`src/rtl/ext_csr_if_pkg.sv`:
```
// Shared types and register-map helpers for the external CSR error-counter bank.
// Register offsets are functions of the channel count, so they are exposed as helpers.
package ext_csr_if_pkg;

  typedef struct packed {
    logic [31:0] corr;
    logic [31:0] uncorr;
  } mc_err_cnt_t;

  typedef enum logic [0:0] {
    MC_ERR_CORR   = 1'b0,
    MC_ERR_UNCORR = 1'b1
  } mc_err_cnt_field_e;

  localparam int unsigned MC_ERR_REG_BYTES = 8;

  function automatic int unsigned mc_err_cnt_off(input int unsigned ch);
    return MC_ERR_REG_BYTES * ch;
  endfunction

  function automatic int unsigned mc_err_thresh_off(input int unsigned num_mc);
    return MC_ERR_REG_BYTES * num_mc;
  endfunction

  function automatic int unsigned mc_err_status_off(input int unsigned num_mc);
    return MC_ERR_REG_BYTES * num_mc + MC_ERR_REG_BYTES;
  endfunction

endpackage

```
`src/rtl/ext_csr_mc_err_cnt_bank_sat_cnt.sv`:
```
// ext_csr_sat_cnt: one saturating event counter with clear; clear+event yields 1.
// EXT_CSR_ERR_THRESH_IRQ_EN exposes the next-state value for threshold detection.
module ext_csr_sat_cnt #(
  parameter int CNT_W = 32
) (
  input  logic             clk,
  input  logic             rst_n,
  input  logic             i_inc,
  input  logic             i_clr,
`ifdef EXT_CSR_ERR_THRESH_IRQ_EN
  output logic [CNT_W-1:0] o_cnt_nxt,
`endif
  output logic [CNT_W-1:0] o_cnt
);

  localparam logic [CNT_W-1:0] CNT_MAX = '1;

  logic [CNT_W-1:0] r_cnt;
  logic [CNT_W-1:0] w_nxt;

  always_comb begin
    w_nxt = r_cnt;
    if (i_clr)                          w_nxt = CNT_W'(i_inc);
    else if (i_inc && r_cnt != CNT_MAX) w_nxt = r_cnt + CNT_W'(1);
  end

  always_ff @(posedge clk or negedge rst_n) begin
    if (!rst_n) r_cnt <= '0;
    else        r_cnt <= w_nxt;
  end

  assign o_cnt = r_cnt;
`ifdef EXT_CSR_ERR_THRESH_IRQ_EN
  assign o_cnt_nxt = w_nxt;
`endif

endmodule

```
`src/rtl/ext_csr_mc_err_cnt_bank.sv`:
```
// Per-channel correctable/uncorrectable error counter bank on the external CSR interface.
// EXT_CSR_ERR_THRESH_IRQ_EN enables THRESH/STATUS registers and err_irq.
module ext_csr_mc_err_cnt_bank
  import ext_csr_if_pkg::*;
#(
  parameter int                NUM_MC    = 2,
  parameter int                CNT_W     = 32,
  parameter int                ADDR_W    = 32,
  parameter logic [ADDR_W-1:0] BASE_ADDR = '0
) (
  input  logic              clk,
  input  logic              rst_n,
  input  logic [NUM_MC-1:0] mc_corr_err,
  input  logic [NUM_MC-1:0] mc_uncorr_err,
  input  logic              csr_req_valid,
  input  logic              csr_req_wr,
  input  logic [ADDR_W-1:0] csr_req_addr,
  input  logic [63:0]       csr_req_wdata,
  output logic              csr_rsp_valid,
  output logic [63:0]       csr_rsp_data,
  output logic              csr_rsp_err,
  output logic              err_irq
);

  localparam logic [ADDR_W-1:0] THR_OFF = ADDR_W'(mc_err_thresh_off(NUM_MC));
  localparam logic [ADDR_W-1:0] STS_OFF = ADDR_W'(mc_err_status_off(NUM_MC));

  logic [ADDR_W-1:0]               w_off;
  logic [NUM_MC-1:0]               w_hit_cnt;
  logic                            w_hit_thr, w_hit_sts, w_in_map, w_wr, w_rd;
  logic [1:0][NUM_MC-1:0]          w_evt, w_clr, w_sts;
  logic [1:0][NUM_MC-1:0][CNT_W-1:0] w_cnt;
  mc_err_cnt_t [NUM_MC-1:0]        w_chan;
  logic [63:0]                     w_thr, w_rd_data;
  logic                            r_rsp_valid, r_rsp_err;
  logic [63:0]                     r_rsp_data;

  // Full-offset compares make misaligned addresses miss every register.
  assign w_off     = csr_req_addr - BASE_ADDR;
  assign w_hit_thr = (w_off == THR_OFF);
  assign w_hit_sts = (w_off == STS_OFF);
  assign w_in_map  = (|w_hit_cnt) | w_hit_thr | w_hit_sts;
  assign w_wr      = csr_req_valid & csr_req_wr;
  assign w_rd      = csr_req_valid & ~csr_req_wr;

  assign w_evt[MC_ERR_CORR]   = mc_corr_err;
  assign w_evt[MC_ERR_UNCORR] = mc_uncorr_err;
  assign w_clr[MC_ERR_CORR]   = w_hit_cnt & {NUM_MC{w_wr && (csr_req_wdata[63:32] != '0)}};
  assign w_clr[MC_ERR_UNCORR] = w_hit_cnt & {NUM_MC{w_wr && (csr_req_wdata[31:0] != '0)}};

`ifdef EXT_CSR_ERR_THRESH_IRQ_EN
  logic [1:0][NUM_MC-1:0][CNT_W-1:0] w_cnt_nxt;
`endif

  for (genvar ch = 0; ch < NUM_MC; ch++) begin : g_ch
    assign w_hit_cnt[ch] = (w_off == ADDR_W'(mc_err_cnt_off(ch)));
    for (genvar f = 0; f < 2; f++) begin : g_fld
      ext_csr_sat_cnt #(.CNT_W(CNT_W)) u_cnt (
        .clk       (clk),
        .rst_n     (rst_n),
        .i_inc     (w_evt[f][ch]),
        .i_clr     (w_clr[f][ch]),
`ifdef EXT_CSR_ERR_THRESH_IRQ_EN
        .o_cnt_nxt (w_cnt_nxt[f][ch]),
`endif
        .o_cnt     (w_cnt[f][ch])
      );
    end
    assign w_chan[ch].corr   = 32'(w_cnt[MC_ERR_CORR][ch]);
    assign w_chan[ch].uncorr = 32'(w_cnt[MC_ERR_UNCORR][ch]);
  end

`ifdef EXT_CSR_ERR_THRESH_IRQ_EN
  logic [63:0]            r_thr;
  logic [1:0][NUM_MC-1:0] r_sts, w_sts_set, w_sts_w1c;
  logic [1:0][31:0]       w_thr_f;
  logic                   r_irq;

  assign w_thr_f[MC_ERR_CORR]     = r_thr[63:32];
  assign w_thr_f[MC_ERR_UNCORR]   = r_thr[31:0];
  assign w_sts_w1c[MC_ERR_CORR]   = csr_req_wdata[NUM_MC-1:0] & {NUM_MC{w_wr & w_hit_sts}};
  assign w_sts_w1c[MC_ERR_UNCORR] = csr_req_wdata[32 +: NUM_MC] & {NUM_MC{w_wr & w_hit_sts}};

  // Only an event can set a bit, so a W1C sticks while the count sits above threshold.
  for (genvar f = 0; f < 2; f++) begin : g_thr
    for (genvar ch = 0; ch < NUM_MC; ch++) begin : g_ch
      assign w_sts_set[f][ch] = w_evt[f][ch] && (w_thr_f[f] != '0) &&
                                (32'(w_cnt_nxt[f][ch]) >= w_thr_f[f]);
    end
  end

  always_ff @(posedge clk or negedge rst_n) begin
    if (!rst_n) begin
      r_thr <= '0;
      r_sts <= '0;
      r_irq <= 1'b0;
    end else begin
      if (w_wr && w_hit_thr) r_thr <= csr_req_wdata;
      r_sts <= (r_sts & ~w_sts_w1c) | w_sts_set;
      r_irq <= |r_sts;
    end
  end

  assign w_thr   = r_thr;
  assign w_sts   = r_sts;
  assign err_irq = r_irq;
`else
  assign w_thr   = '0;
  assign w_sts   = '0;
  assign err_irq = 1'b0;
`endif

  always_comb begin
    w_rd_data = '0;
    for (int ch = 0; ch < NUM_MC; ch++)
      if (w_hit_cnt[ch]) w_rd_data = w_chan[ch];
    if (w_hit_thr) w_rd_data = w_thr;
    if (w_hit_sts) begin
      w_rd_data[NUM_MC-1:0]  = w_sts[MC_ERR_CORR];
      w_rd_data[32 +: NUM_MC] = w_sts[MC_ERR_UNCORR];
    end
  end

  always_ff @(posedge clk or negedge rst_n) begin
    if (!rst_n) begin
      r_rsp_valid <= 1'b0;
      r_rsp_err   <= 1'b0;
      r_rsp_data  <= '0;
    end else begin
      r_rsp_valid <= csr_req_valid;
      r_rsp_err   <= csr_req_valid & ~w_in_map;
      r_rsp_data  <= (w_rd && w_in_map) ? w_rd_data : '0;
    end
  end

  assign csr_rsp_valid = r_rsp_valid;
  assign csr_rsp_err   = r_rsp_err;
  assign csr_rsp_data  = r_rsp_data;

endmodule

```
`config.mk`:
```
export PLATFORM = asap7
export DESIGN_NAME = ext_csr_mc_err_cnt_bank
export DESIGN_NICKNAME = d
export VERILOG_FILES = /design/src/rtl/ext_csr_if_pkg.sv /design/src/rtl/ext_csr_mc_err_cnt_bank_sat_cnt.sv /design/src/rtl/ext_csr_mc_err_cnt_bank.sv
export SDC_FILE = /design/constraint.sdc
export NUM_CORES = 1
export LEC_CHECK = 0
export BUFFER_PORTS_ARGS = -buffer_cell BUFx2_ASAP7_75t_R
export CAP_MARGIN = 20
export CORE_MARGIN = 0.5
export CORE_UTILIZATION = 26
export CORNER = WC
export DETAILED_ROUTE_END_ITERATION = 16
export PLACE_DENSITY = 0.49
export SETUP_SLACK_MARGIN = 10.0
export SYNTH_ARGS = -nofsm -noshare
export SYNTH_HDL_FRONTEND = slang
export SYNTH_SLANG_ARGS = --single-unit
```
`constraint.sdc`:
```
# times in ps, capacitances in fF
create_clock -name clk -period 1230 [get_ports clk]
set_input_delay 61.5 -clock clk [delete_from_list [all_inputs] [get_ports clk]]
set_output_delay 61.5 -clock clk [all_outputs]
set_load 5 [all_outputs]
```
==> results of run 1 <==
## metrics by stage
| step | setup slack (ps) | hold WS [ps] | std cells | utilization (%) |
|---|---|---|---|---|
| after floorplan | 672 | 33.3 | 1209 | - |
| after global placement | 507 | 78.0 | 1496 | 29.9 |
| after CTS | 563 | 3.75 | 1538 | 31.3 |
| final | 565 | 9.51 | 1538 | 31.3 |
| after detailed placement | 501 | 79.5 | 1496 | 29.9 |
| after global routing | 546 | 3.46 | 1538 | 31.3 |
## flip-flops by register name, indices dropped and copies added, names as in the netlist
register / cells
csr_rsp_data: 64
g_ch.g_fld.u_cnt.o_cnt: 128
csr_rsp_err: 1
csr_rsp_valid: 1
## routing by layer
layer / up-vias / part of all wire (%) / routed length (µm)
M7: - / 0 / 0
M3: 448 / 47 / 1590
M2: 5965 / 44 / 1480
M1: 3943 / - / -
M6: 0 / 0 / 0
M5: 0 / 2.3 / 76
M4: 85 / 6.3 / 212
## synthesized netlist by cell type (11+ instances only)
cell,instances
DFFASRHQNx1,194
AND2x2,114
INVx1,114
OR3x1,70
OAI22x1,65
OR4x1,62
AND3x1,49
BUFx2,46
OAI21x1,34
NAND2x1,30
NOR2x1,29
XOR2x2,25
OR2x2,23
OA211x2,20
XNOR2x2,18
AND4x1,15
OA21x2,15
NOR3x1,13
OR5x1,13
AO21x1,12
BUFx3,11
## logic make-up after synthesis
family / count (synthesis) / share of synthesized area [%]
xor gates and xnor gates: 43 / 4.51
buffers and inverters: 185 / 7.22
AOI/OAI and AO/OA: 164 / 13.8
DFF: 194 / 48.1
other: 2 / 0.0572
and+or+nand+nor: 428 / 26.3
## cell type report
| type | count | area (µm²) | area share [%] |
|---|---|---|---|
| flip-flops and latches | 194 | 73.5 | 40.4 |
| multi-input cells | 635 | 68.3 | 37.5 |
| repair buffers | 189 | 14.1 | 7.75 |
| tie cells | 195 | 8.53 | 4.68 |
| clock buffers | 23 | 6.44 | 3.54 |
| well taps | 178 | 5.19 | 2.85 |
| inverters | 115 | 5.04 | 2.77 |
| clock inverters | 9 | 1.01 | 0.552 |
## worst max-delay path: cells and delay by family (launching register included)
kind,cells,cell delay (ps)
and+or+nand+nor,6,515
DFF,1,115
## repair_timing
| item | 4_1_cts | 5_1_grt |
|---|---|---|
| hold buffers | 10 | 0 |
| setup endpoints to repair | 0 | 0 |
| hold endpoints to repair | 84 | 0 |
## where the power goes
group          switching (mW)  internal, mW  leakage (nW)
Combinational          0.0271        0.0385          1300
Clock                  0.0597        0.0900           152
Sequential             0.0261         0.134           454
Total                   0.113         0.262          1910
## final timing paths
| check | startpoint | endpoint | depth (start not counted) |
|---|---|---|---|
| worst max-delay path | g_ch[1].g_fld[1].u_cnt.o_cnt[3]$_DFFE_PN0P_ | g_ch[1].g_fld[1].u_cnt.o_cnt[13]$_DFFE_PN0P_ | 6 |
| worst min-delay path | csr_req_valid | csr_rsp_valid$_DFF_PN0_ | 3 |
| worst max register to register | g_ch[1].g_fld[1].u_cnt.o_cnt[3]$_DFFE_PN0P_ | g_ch[1].g_fld[1].u_cnt.o_cnt[13]$_DFFE_PN0P_ | 6 |
| worst min register to register | g_ch[1].g_fld[1].u_cnt.o_cnt[31]$_DFFE_PN0P_ | g_ch[1].g_fld[1].u_cnt.o_cnt[31]$_DFFE_PN0P_ | 1 |
| max in group asynchronous | rst_n | g_ch[0].g_fld[0].u_cnt.o_cnt[27]$_DFFE_PN0P_ | 5 |
| min in group asynchronous | rst_n | csr_rsp_data[12]$_DFF_PN0_ | 4 |
## cell usage in the layout (no fill, tap or decap), drive strengths merged
cell / count
AO31: 2
OA31: 1
OR4: 64
NOR3: 13
OAI21: 34
AOI21: 9
OR5: 16
AOI211: 5
NOR2: 29
TIEHI: 194
OA211: 20
BUF: 212
OAI22: 65
AND3: 49
OR3: 70
NAND2: 30
OR2: 25
AND2: 114
XOR2: 25
AND5: 2
OA21: 15
AO21: 12
INV: 123
DFFASRHQN: 194
AND4: 15
CKINVDC: 1
XNOR2: 18
TIELO: 1
NAND3: 1
AOI221: 1
==> results.sh, run 1 <==
export IMPL_io_buffer_count=169
export IMPL_start_kind="flop"
export IMPL_track_usage_pct=6.45
export IMPL_fin_skew_ps=10.4
export IMPL_fp_dieW_um=25.3
export IMPL_tightestPinTransition_ps=260
export IMPL_grt_use_m4_pct=1.88
export IMPL_grt_pass1_vias=9831
export IMPL_dp_hpwl_mm=2.35
export IMPL_routed_via_density=6.79
export IMPL_yosys_warnings=1
export IMPL_hold_violations=0
export IMPL_max_freq_mhz=1500
export IMPL_clkTransAtPathRegs_ps=21
export IMPL_ys_flop_type="DFFASRHQNx1"
export IMPL_cp_max_fo=13
export IMPL_area_growth_synth_to_final_pct=19.1
export IMPL_antenna_cells=0
export IMPL_yosysTopAreaCellShare_pct=48.1
export IMPL_ant_nets=0
export IMPL_m3_usage_pct=12.3
export IMPL_rrSetupSlack_ps=565
export IMPL_avgSynthCellArea_um2=0.151
export IMPL_powerDensity_nw_per_um2=2070
export IMPL_row_count=89
export IMPL_insertion_delay_ps=117
export IMPL_synthTopCellsByArea="DFFASRHQNx1 48%, AND2x2 6.5%, OAI22x1 6.2%"
export IMPL_grt_use_m2_pct=15.8
export IMPL_post_route_period_util_pct=54.1
export IMPL_cts_htree_levels=4
export IMPL_core_um2=581
export IMPL_postSynth_asyncResetShare_pct=100
export IMPL_arrival_ps=748
export IMPL_worstPathCellList="OR5x2 -> OR3x1 -> OR5x2 -> NAND2x1 -> OR2x4 -> AND3x1"
export IMPL_tritoncts_num_buffers=17
export IMPL_yosysSeqAreaShare_pct=48.1
export IMPL_tns_ps=0
export IMPL_syn_area_um2=153
export IMPL_drc=0
export IMPL_die_area_um2=638
export IMPL_grt_pass1_wl_mm=5.23
export IMPL_peakVddDrop_uv=921
export IMPL_outcome="finished, final reports clean"
export IMPL_die_h_um=25.3
export IMPL_critical_path_max_stage_delay_ps=120
export IMPL_drive_gt1_share_pct=32.9
export IMPL_drt_pass1_iter_count=3
export IMPL_ys_ff_latch=194
export IMPL_slew_headroom_pct=18.7
export IMPL_dr_total_vias=10400
export IMPL_initial_core_util_pct=26.3
export IMPL_min_period_ps=665
export IMPL_cts_tree="done"
export IMPL_drtIter0Drc=201
export IMPL_path_common_cell="OR5x2"
export IMPL_layout_nets=1451
export IMPL_synth_cell_types=38
export IMPL_syn_instance_count=1016
export IMPL_fillers=2663
export IMPL_cp_end_kind="flop"
export IMPL_cts_sinks=194
export IMPL_postCtsSetupBuffers=0
export IMPL_clk_root_buffer_cell="BUFx8"
export IMPL_worstHoldPathType="in2reg"
export IMPL_power_leakage_nw=1910
export IMPL_synth_top_cell_by_area="DFFASRHQNx1"
export IMPL_wl_mm=3.36
export IMPL_grt_max_degree=84
export IMPL_top_usage_layer="M2"
export IMPL_slew_viol_final=0
export IMPL_rsz0062_at_grt="no"
export IMPL_cp_data_required_time_ps=1313
export IMPL_setup_viol=0
export IMPL_final_area_um2=182
export IMPL_wl_per_cell_um=2.18
export IMPL_placedInstanceArea_um2=174
export IMPL_cp_slowest_cell="OR5x2"
export IMPL_power_mw=0.377
export IMPL_clockBufferDepth=2
export IMPL_gp_congestion=0.546
export IMPL_overflow=0
export IMPL_io_pins=171
export IMPL_cap_violations=0
export IMPL_worstSetupPathType="reg2reg"
No activity file was read; power rests on OpenSTA's default activity.
==> run 2, diff against run 1 <==
--- a/config.mk
+++ b/config.mk
@@ -5,6 +5,7 @@
 export SDC_FILE = /design/constraint.sdc
 export NUM_CORES = 1
 export LEC_CHECK = 0
+export ABC_AREA = 1
 export BUFFER_PORTS_ARGS = -buffer_cell BUFx2_ASAP7_75t_R
 export CAP_MARGIN = 20
 export CORE_MARGIN = 0.5
==> constraint.sdc (replaced) <==
# times in ps, capacitances in fF
create_clock -name clk -period 630 [get_ports clk]
set_input_delay 31.5 -clock clk [delete_from_list [all_inputs] [get_ports clk]]
set_output_delay 31.5 -clock clk [all_outputs]
set_load 5 [all_outputs]
==> run 2 against run 1 <==
  * Flip-flop and latch count is the same
  * Utilization decreased by 0.43 points
  * Cell area is 31% higher
  * Fmax grew 18%
  * First-iteration DRC count rose by 19%
  * Sequential share of layout area down 9.7 points
  * Die area grew 31%
  * Synthesized cell count grew 56%
  * Clock skew increased by 2.4 ps
  * Highest routed layer unchanged
==> results.sh, run 2 <==
export IMPL_outcome="finished, final reports clean"
export IMPL_layout_nets=2080
export IMPL_wl_m4_um=276
export IMPL_crit_path_start="g_ch[1].g_fld[1].u_cnt.o_cnt[0]$_DFFE_PN0P_"
export IMPL_ys_ff_latch=194
export IMPL_critical_path_max_stage_delay_ps=117
export IMPL_grt_pass1_wl_mm=7.57
export IMPL_cp_end_kind="flop"
export IMPL_cp_slowest_cell="DFFASRHQNx1"
export IMPL_drt_pass1_iter_count=4
export IMPL_fillers=3791
export IMPL_cap_violations=0
export IMPL_r2r_start="g_ch[1].g_fld[1].u_cnt.o_cnt[0]$_DFFE_PN0P_"
export IMPL_tns_ps=0
export IMPL_cts_sinks=194
export IMPL_grt_pass1_vias=13800
export IMPL_ys_flop_type="DFFASRHQNx1"
export IMPL_insertion_delay_ps=123
export IMPL_yosys_warnings=1
export IMPL_yosysTopAreaCellShare_pct=36.2
export IMPL_rsz0062_at_grt="no"
export IMPL_drc=0
export IMPL_area_growth_synth_to_final_pct=18.0
export IMPL_worstHoldStart="mc_uncorr_err[0]"
export IMPL_die_h_um=28.9
export IMPL_worstHoldPathType="in2reg"
export IMPL_power_leakage_nw=2370
export IMPL_ant_nets=0
export IMPL_tightestPinTransition_ps=235
export IMPL_powerDensity_nw_per_um2=2900
export IMPL_slew_headroom_pct=26.4
export IMPL_tritoncts_num_buffers=17
export IMPL_drive_gt1_share_pct=20.1
export IMPL_yosysSeqAreaShare_pct=36.2
export IMPL_core_um2=775
export IMPL_clockBufferDepth=2
export IMPL_holdPathEnd="g_ch[0].g_fld[1].u_cnt.o_cnt[0]$_DFFE_PN0P_"
export IMPL_rrSetupSlack_ps=66
export IMPL_antenna_cells=0
export IMPL_slew_viol_final=0
export IMPL_cts_tree="done"
export IMPL_overflow=0
export IMPL_min_period_ps=564
export IMPL_post_synth_top_count_cell="NAND2x1"
export IMPL_synthTopCellsByArea="DFFASRHQNx1 36%, NAND2x1 14%, NOR2x1 11%"
export IMPL_wl_mm=4.98
export IMPL_power_mw=0.696
export IMPL_layout_common_cells="325 x NAND2x1, 254 x NOR2x1, 216 x INVx1, 205 x BUFx2"
export IMPL_avgSynthCellArea_um2=0.128
export IMPL_peakVddDrop_uv=2410
export IMPL_r2r_end="g_ch[1].g_fld[1].u_cnt.o_cnt[24]$_DFFE_PN0P_"
export IMPL_routed_via_density=6.38
export IMPL_postSynth_asyncResetShare_pct=100
export IMPL_die_area_um2=838
export IMPL_yosys_top_cells_count="325 x NAND2x1, 254 x NOR2x1, 216 x INVx1, 194 x DFFASRHQNx1, 134 x AOI21x1"
export IMPL_track_usage_pct=7.38
export IMPL_arrival_ps=646
export IMPL_dr_total_vias=14300
export IMPL_grt_max_degree=64
export IMPL_hold_depth=5
export IMPL_worstPathCellList="NOR2x1 -> NAND2x2 -> NOR2x1 -> NAND2x1 -> OAI21x1 -> BUFx5 -> INVx1 -> OAI21x1 -> AOI21x1"
export IMPL_fin_skew_ps=12.8
export IMPL_synth_top_cell_by_area="DFFASRHQNx1"
export IMPL_post_route_period_util_pct=89.6
export IMPL_wl_m3_mm=2.58
export IMPL_worstSetupPathType="reg2reg"
export IMPL_io_pins=171
export IMPL_wl_m2_mm=2.00
export IMPL_start_kind="flop"
export IMPL_syn_area_um2=203
export IMPL_synth_cell_types=33
export IMPL_syn_instance_count=1589
export IMPL_reg2reg_depth=9
export IMPL_wl_per_cell_um=2.22
export IMPL_io_buffer_count=169
export IMPL_drtIter0Drc=239
export IMPL_dp_hpwl_mm=3.95
export IMPL_largest_reg_flops=128
export IMPL_cp_max_fo=17
export IMPL_clkTransAtPathRegs_ps=22
export IMPL_setup_viol=0
export IMPL_cts_htree_levels=4
export IMPL_fp_dieW_um=28.9
export IMPL_final_common_cell="NAND2x1"
export IMPL_clk_root_buffer_cell="BUFx8"
export IMPL_initial_core_util_pct=26.2
export IMPL_gp_congestion=0.559
export IMPL_row_count=103
export IMPL_cp_data_required_time_ps=712
export IMPL_hold_violations=0
export IMPL_max_freq_mhz=1770
## run 2: cell type report
| type | count | area (µm²) | share of cell area (%) |
|---|---|---|---|
| Tap cell | 258 | 7.52 | 3.14 |
| Inverter | 226 | 10.1 | 4.22 |
| Clock buffer | 21 | 6.09 | 2.54 |
| Clock inverter | 11 | 1.34 | 0.560 |
| Timing Repair Buffer | 216 | 16.3 | 6.79 |
| Tie cell | 195 | 8.53 | 3.56 |
| Multi-Input combinational cell | 1126 | 116 | 48.5 |
| Sequential cell | 194 | 73.5 | 30.7 |
## run 2: layer usage
| metal | share of wire (%) | GRT usage (%) | vias up |
|---|---|---|---|
| M1 | - | - | 5533 |
| M2 | 40 | 16.8 | 8131 |
| M3 | 52 | 15.6 | 534 |
| M4 | 5.5 | 1.56 | 130 |
| M5 | 2.5 | 1.80 | 0 |
| M6 | 0 | 0 | 0 |
| M7 | 0 | 0 | - |
## run 2: worst max-delay path: cells and delay by family, from the launching register on
family | cells | cell delay (ps)
flip-flops | 1 | 117
buffers and inverters | 2 | 135
AND/OR/NAND/NOR | 4 | 182
AO/OA/AOI/OAI | 3 | 86
## run 2: stage by stage
step                      hold WS (ps)  area, µm²  setup WS, ps  cells  utilization, %
after floorplan                   3.25        211           113   1782               -
after global placement            43.7        231          79.0   2197            29.8
after detailed placement          44.3        231          72.0   2197            29.8
after CTS                         4.79        239          68.6   2246            30.9
after global routing              5.23        240          48.4   2247            30.9
final                             11.2        240          65.6   2247            30.9
## run 2: cell families after synthesis
logic type | share of synthesized area [%]
compound gates | 14.3
other cells | 0.0431
simple gates | 39.8
flops | 36.2
xor+xnor | 3.08
buf+inv | 6.55
## run 2: power by group
group          internal (mW)  leakage (nW)  switching, mW  total (mW)
Clock                  0.171           152          0.127       0.298
Sequential             0.217           393         0.0331       0.251
Combinational         0.0620          1820         0.0831       0.147
## run 2: worst max path at each step
stage | cells after the start | slack (ps) | end
finish | 9 | 66 | g_ch[1].g_fld[1].u_cnt.o_cnt[24]$_DFFE_PN0P_
global route | 9 | 48 | g_ch[1].g_fld[1].u_cnt.o_cnt[24]$_DFFE_PN0P_
CTS | 8 | 69 | g_ch[1].g_fld[1].u_cnt.o_cnt[31]$_DFFE_PN0P_
detailed placement | 8 | 72 | g_ch[1].g_fld[1].u_cnt.o_cnt[2]$_DFFE_PN0P_
global placement | 8 | 79 | g_ch[1].g_fld[1].u_cnt.o_cnt[5]$_DFFE_PN0P_
floorplan | 9 | 113 | g_ch[1].g_fld[1].u_cnt.o_cnt[4]$_DFFE_PN0P_
## run 2: repair_timing
| item | in CTS | in global routing |
|---|---|---|
| hold endpoints to repair | 81 | 3 |
| hold buffers | 17 | 1 |
| setup buffers | 0 | 0 |
==> run 3, diff against run 2 <==
--- a/config.mk
+++ b/config.mk
@@ -13,6 +13,7 @@
 export CORNER = WC
 export DETAILED_ROUTE_END_ITERATION = 16
 export PLACE_DENSITY = 0.49
+export REMOVE_ABC_BUFFERS = 1
 export SETUP_SLACK_MARGIN = 10.0
 export SYNTH_ARGS = -nofsm -noshare
 export SYNTH_HDL_FRONTEND = slang
==> run 3 against run 2 <==
  * Sequential power barely moved
  * First-iteration DRC count increased by 12%
  * Register-to-register slack better by 16 ps
  * Clock-buffer cell count did not move
  * Routed wire length down 2.0%
  * Worst setup slack improved by 16 ps
  * Largest power group unchanged
  * Highest routed layer unchanged
==> results.sh, run 3 (synthesis gave the netlist of run 2 again) <==
export IMPL_outcome="finished, final reports clean"
export IMPL_slew_headroom_pct=29.7
export IMPL_routed_via_density=6.35
export IMPL_critical_path_max_stage_delay_ps=111
export IMPL_die_h_um=28.9
export IMPL_row_count=103
export IMPL_largest_reg_flops=128
export IMPL_clkTransAtPathRegs_ps=23
export IMPL_post_route_period_util_pct=87.1
export IMPL_arrival_ps=630
export IMPL_tightestPinTransition_ps=225
export IMPL_cts_sinks=194
export IMPL_power_mw=0.690
export IMPL_final_common_cell="NAND2x1"
export IMPL_tns_ps=0
export IMPL_drc=0
export IMPL_cp_buffers_inverters=1
export IMPL_postCtsSetupBuffers=0
export IMPL_cts_tree="done"
export IMPL_area_growth_synth_to_final_pct=18.1
export IMPL_holdBufCountCts=16
export IMPL_antenna_cells=0
export IMPL_io_pins=171
export IMPL_ant_nets=0
export IMPL_finalNonFillerCells=2245
export IMPL_grt_max_degree=81
export IMPL_clockBufferDepth=2
export IMPL_pwr_share_seq_pct=36.4
export IMPL_placedInstanceArea_um2=231
export IMPL_overflow=0
export IMPL_p_clk_share_pct=42.5
export IMPL_wl_per_cell_um=2.17
export IMPL_cp_data_required_time_ps=712
export IMPL_dr_total_vias=14300
export IMPL_worstSetupPathType="reg2reg"
export IMPL_hold_violations=0
export IMPL_path_common_cell="NOR2x1"
export IMPL_dp_hpwl_mm=3.81
export IMPL_tritoncts_num_buffers=17
export IMPL_cp_max_fo=19
export IMPL_setup_viol=0
export IMPL_place_inst=2197
export IMPL_fp_dieW_um=28.9
export IMPL_powerDensity_nw_per_um2=2880
export IMPL_gp_congestion=0.574
export IMPL_fin_skew_ps=11.6
export IMPL_finish_utilization_pct=30.9
export IMPL_drive_gt1_share_pct=20.0
export IMPL_slew_viol_final=0
export IMPL_start_kind="flop"
export IMPL_rsz0062_at_grt="no"
export IMPL_cp_slowest_cell="DFFASRHQNx1"
export IMPL_insertion_delay_ps=121
export IMPL_die_area_um2=838
export IMPL_grt_pass1_vias=13700
export IMPL_power_leakage_nw=2370
export IMPL_io_buffer_count=169
export IMPL_max_freq_mhz=1820
export IMPL_drt_pass1_iter_count=3
export IMPL_sw_frac_of_total_pct=35.2
export IMPL_final_area_um2=240
export IMPL_p_sw_mw=0.243
export IMPL_fillers=3680
export IMPL_grt_pass1_wl_mm=7.49
export IMPL_worstHoldPathType="in2reg"
export IMPL_min_period_ps=549
export IMPL_worstPathCellList="NOR2x1 -> NAND2x2 -> NOR2x1 -> NAND2x1 -> OAI21x1 -> INVx3 -> NAND2x1 -> AND2x2 -> NOR2x1"
export IMPL_p_comb_share_pct=21.1
export IMPL_cap_violations=0
export IMPL_cp_end_kind="flop"
export IMPL_core_um2=775
export IMPL_cts_htree_levels=4
export IMPL_cp_top_family="simple AND/OR/NAND/NOR gates"
export IMPL_peakVddDrop_uv=2330
export IMPL_p_int_mw=0.444
export IMPL_layout_nets=2078
export IMPL_drtIter0Drc=268
export IMPL_wl_mm=4.88
export IMPL_initial_core_util_pct=26.2
export IMPL_track_usage_pct=7.27
export IMPL_clk_root_buffer_cell="BUFx8"
export IMPL_layout_common_cells="325 x NAND2x1, 254 x NOR2x1, 216 x INVx1, 200 x BUFx2"
[run 3: final timing paths]
check,from,endpoint,slack [ps],cells past startpoint
min in group asynchronous,rst_n,g_ch[1].g_fld[1].u_cnt.o_cnt[26]$_DFFE_PN0P_,12,4
worst max-delay path,g_ch[0].g_fld[1].u_cnt.o_cnt[0]$_DFFE_PN0P_,g_ch[0].g_fld[1].u_cnt.o_cnt[5]$_DFFE_PN0P_,81,9
max in group asynchronous,rst_n,g_ch[0].g_fld[1].u_cnt.o_cnt[1]$_DFFE_PN0P_,541,4
worst min-delay path,csr_req_addr[4],csr_rsp_data[32]$_DFF_PN0_,10,4
worst min register to register,g_ch[0].g_fld[1].u_cnt.o_cnt[6]$_DFFE_PN0P_,g_ch[0].g_fld[1].u_cnt.o_cnt[6]$_DFFE_PN0P_,83,1
worst max register to register,g_ch[0].g_fld[1].u_cnt.o_cnt[0]$_DFFE_PN0P_,g_ch[0].g_fld[1].u_cnt.o_cnt[5]$_DFFE_PN0P_,81,9
[run 3: routing by layer]
layer | global-route usage, % | vias up | part of all wire (%) | wire length [µm]
M2 | 17.7 | 8089 | 43 | 2110
M3 | 14.7 | 558 | 50 | 2420
M6 | 0 | 0 | 0 | 0
M1 | - | 5529 | - | -
M4 | 1.59 | 77 | 5.6 | 274
M5 | 1.37 | 0 | 1.5 | 72
M7 | 0 | - | 0 | 0
[run 3: power by group through the flow]
stage | clock [mW] | combinational [mW] | sequential [mW]
after detailed placement | 0 | 0.145 | 0.256
after CTS | 0.299 | 0.147 | 0.252
after global routing | 0.309 | 0.155 | 0.253
after global placement | 0 | 0.144 | 0.255
final | 0.293 | 0.146 | 0.251
after floorplan | 0 | 0.115 | 0.252
[run 3: worst min-delay path, cell delays in order]
cell     delay [ps]
BUFx2            19
BUFx2            31
OR2x2            47
AOI21x1          21
[run 3: through the flow]
step / hold slack, ps / setup slack [ps]
floorplan: 3.25 / -113
finish: 9.74 / 81.5
detailed placement: 45.6 / 84.0
global route: 7.41 / 52.6
CTS: 2.08 / 79.4
global placement: 44.6 / 90.5
[run 3: final cells by class]
| type | instances | area, µm² | share of cell area [%] |
|---|---|---|---|
| tap | 258 | 7.52 | 3.14 |
| inverter | 226 | 10.1 | 4.22 |
| timing repair buffer | 214 | 16.2 | 6.75 |
| sequential | 194 | 73.5 | 30.7 |
| tie | 195 | 8.53 | 3.56 |
| clock inverter | 11 | 1.76 | 0.736 |
| multi-input combinational | 1126 | 116 | 48.5 |
| clock buffer | 21 | 5.93 | 2.48 |
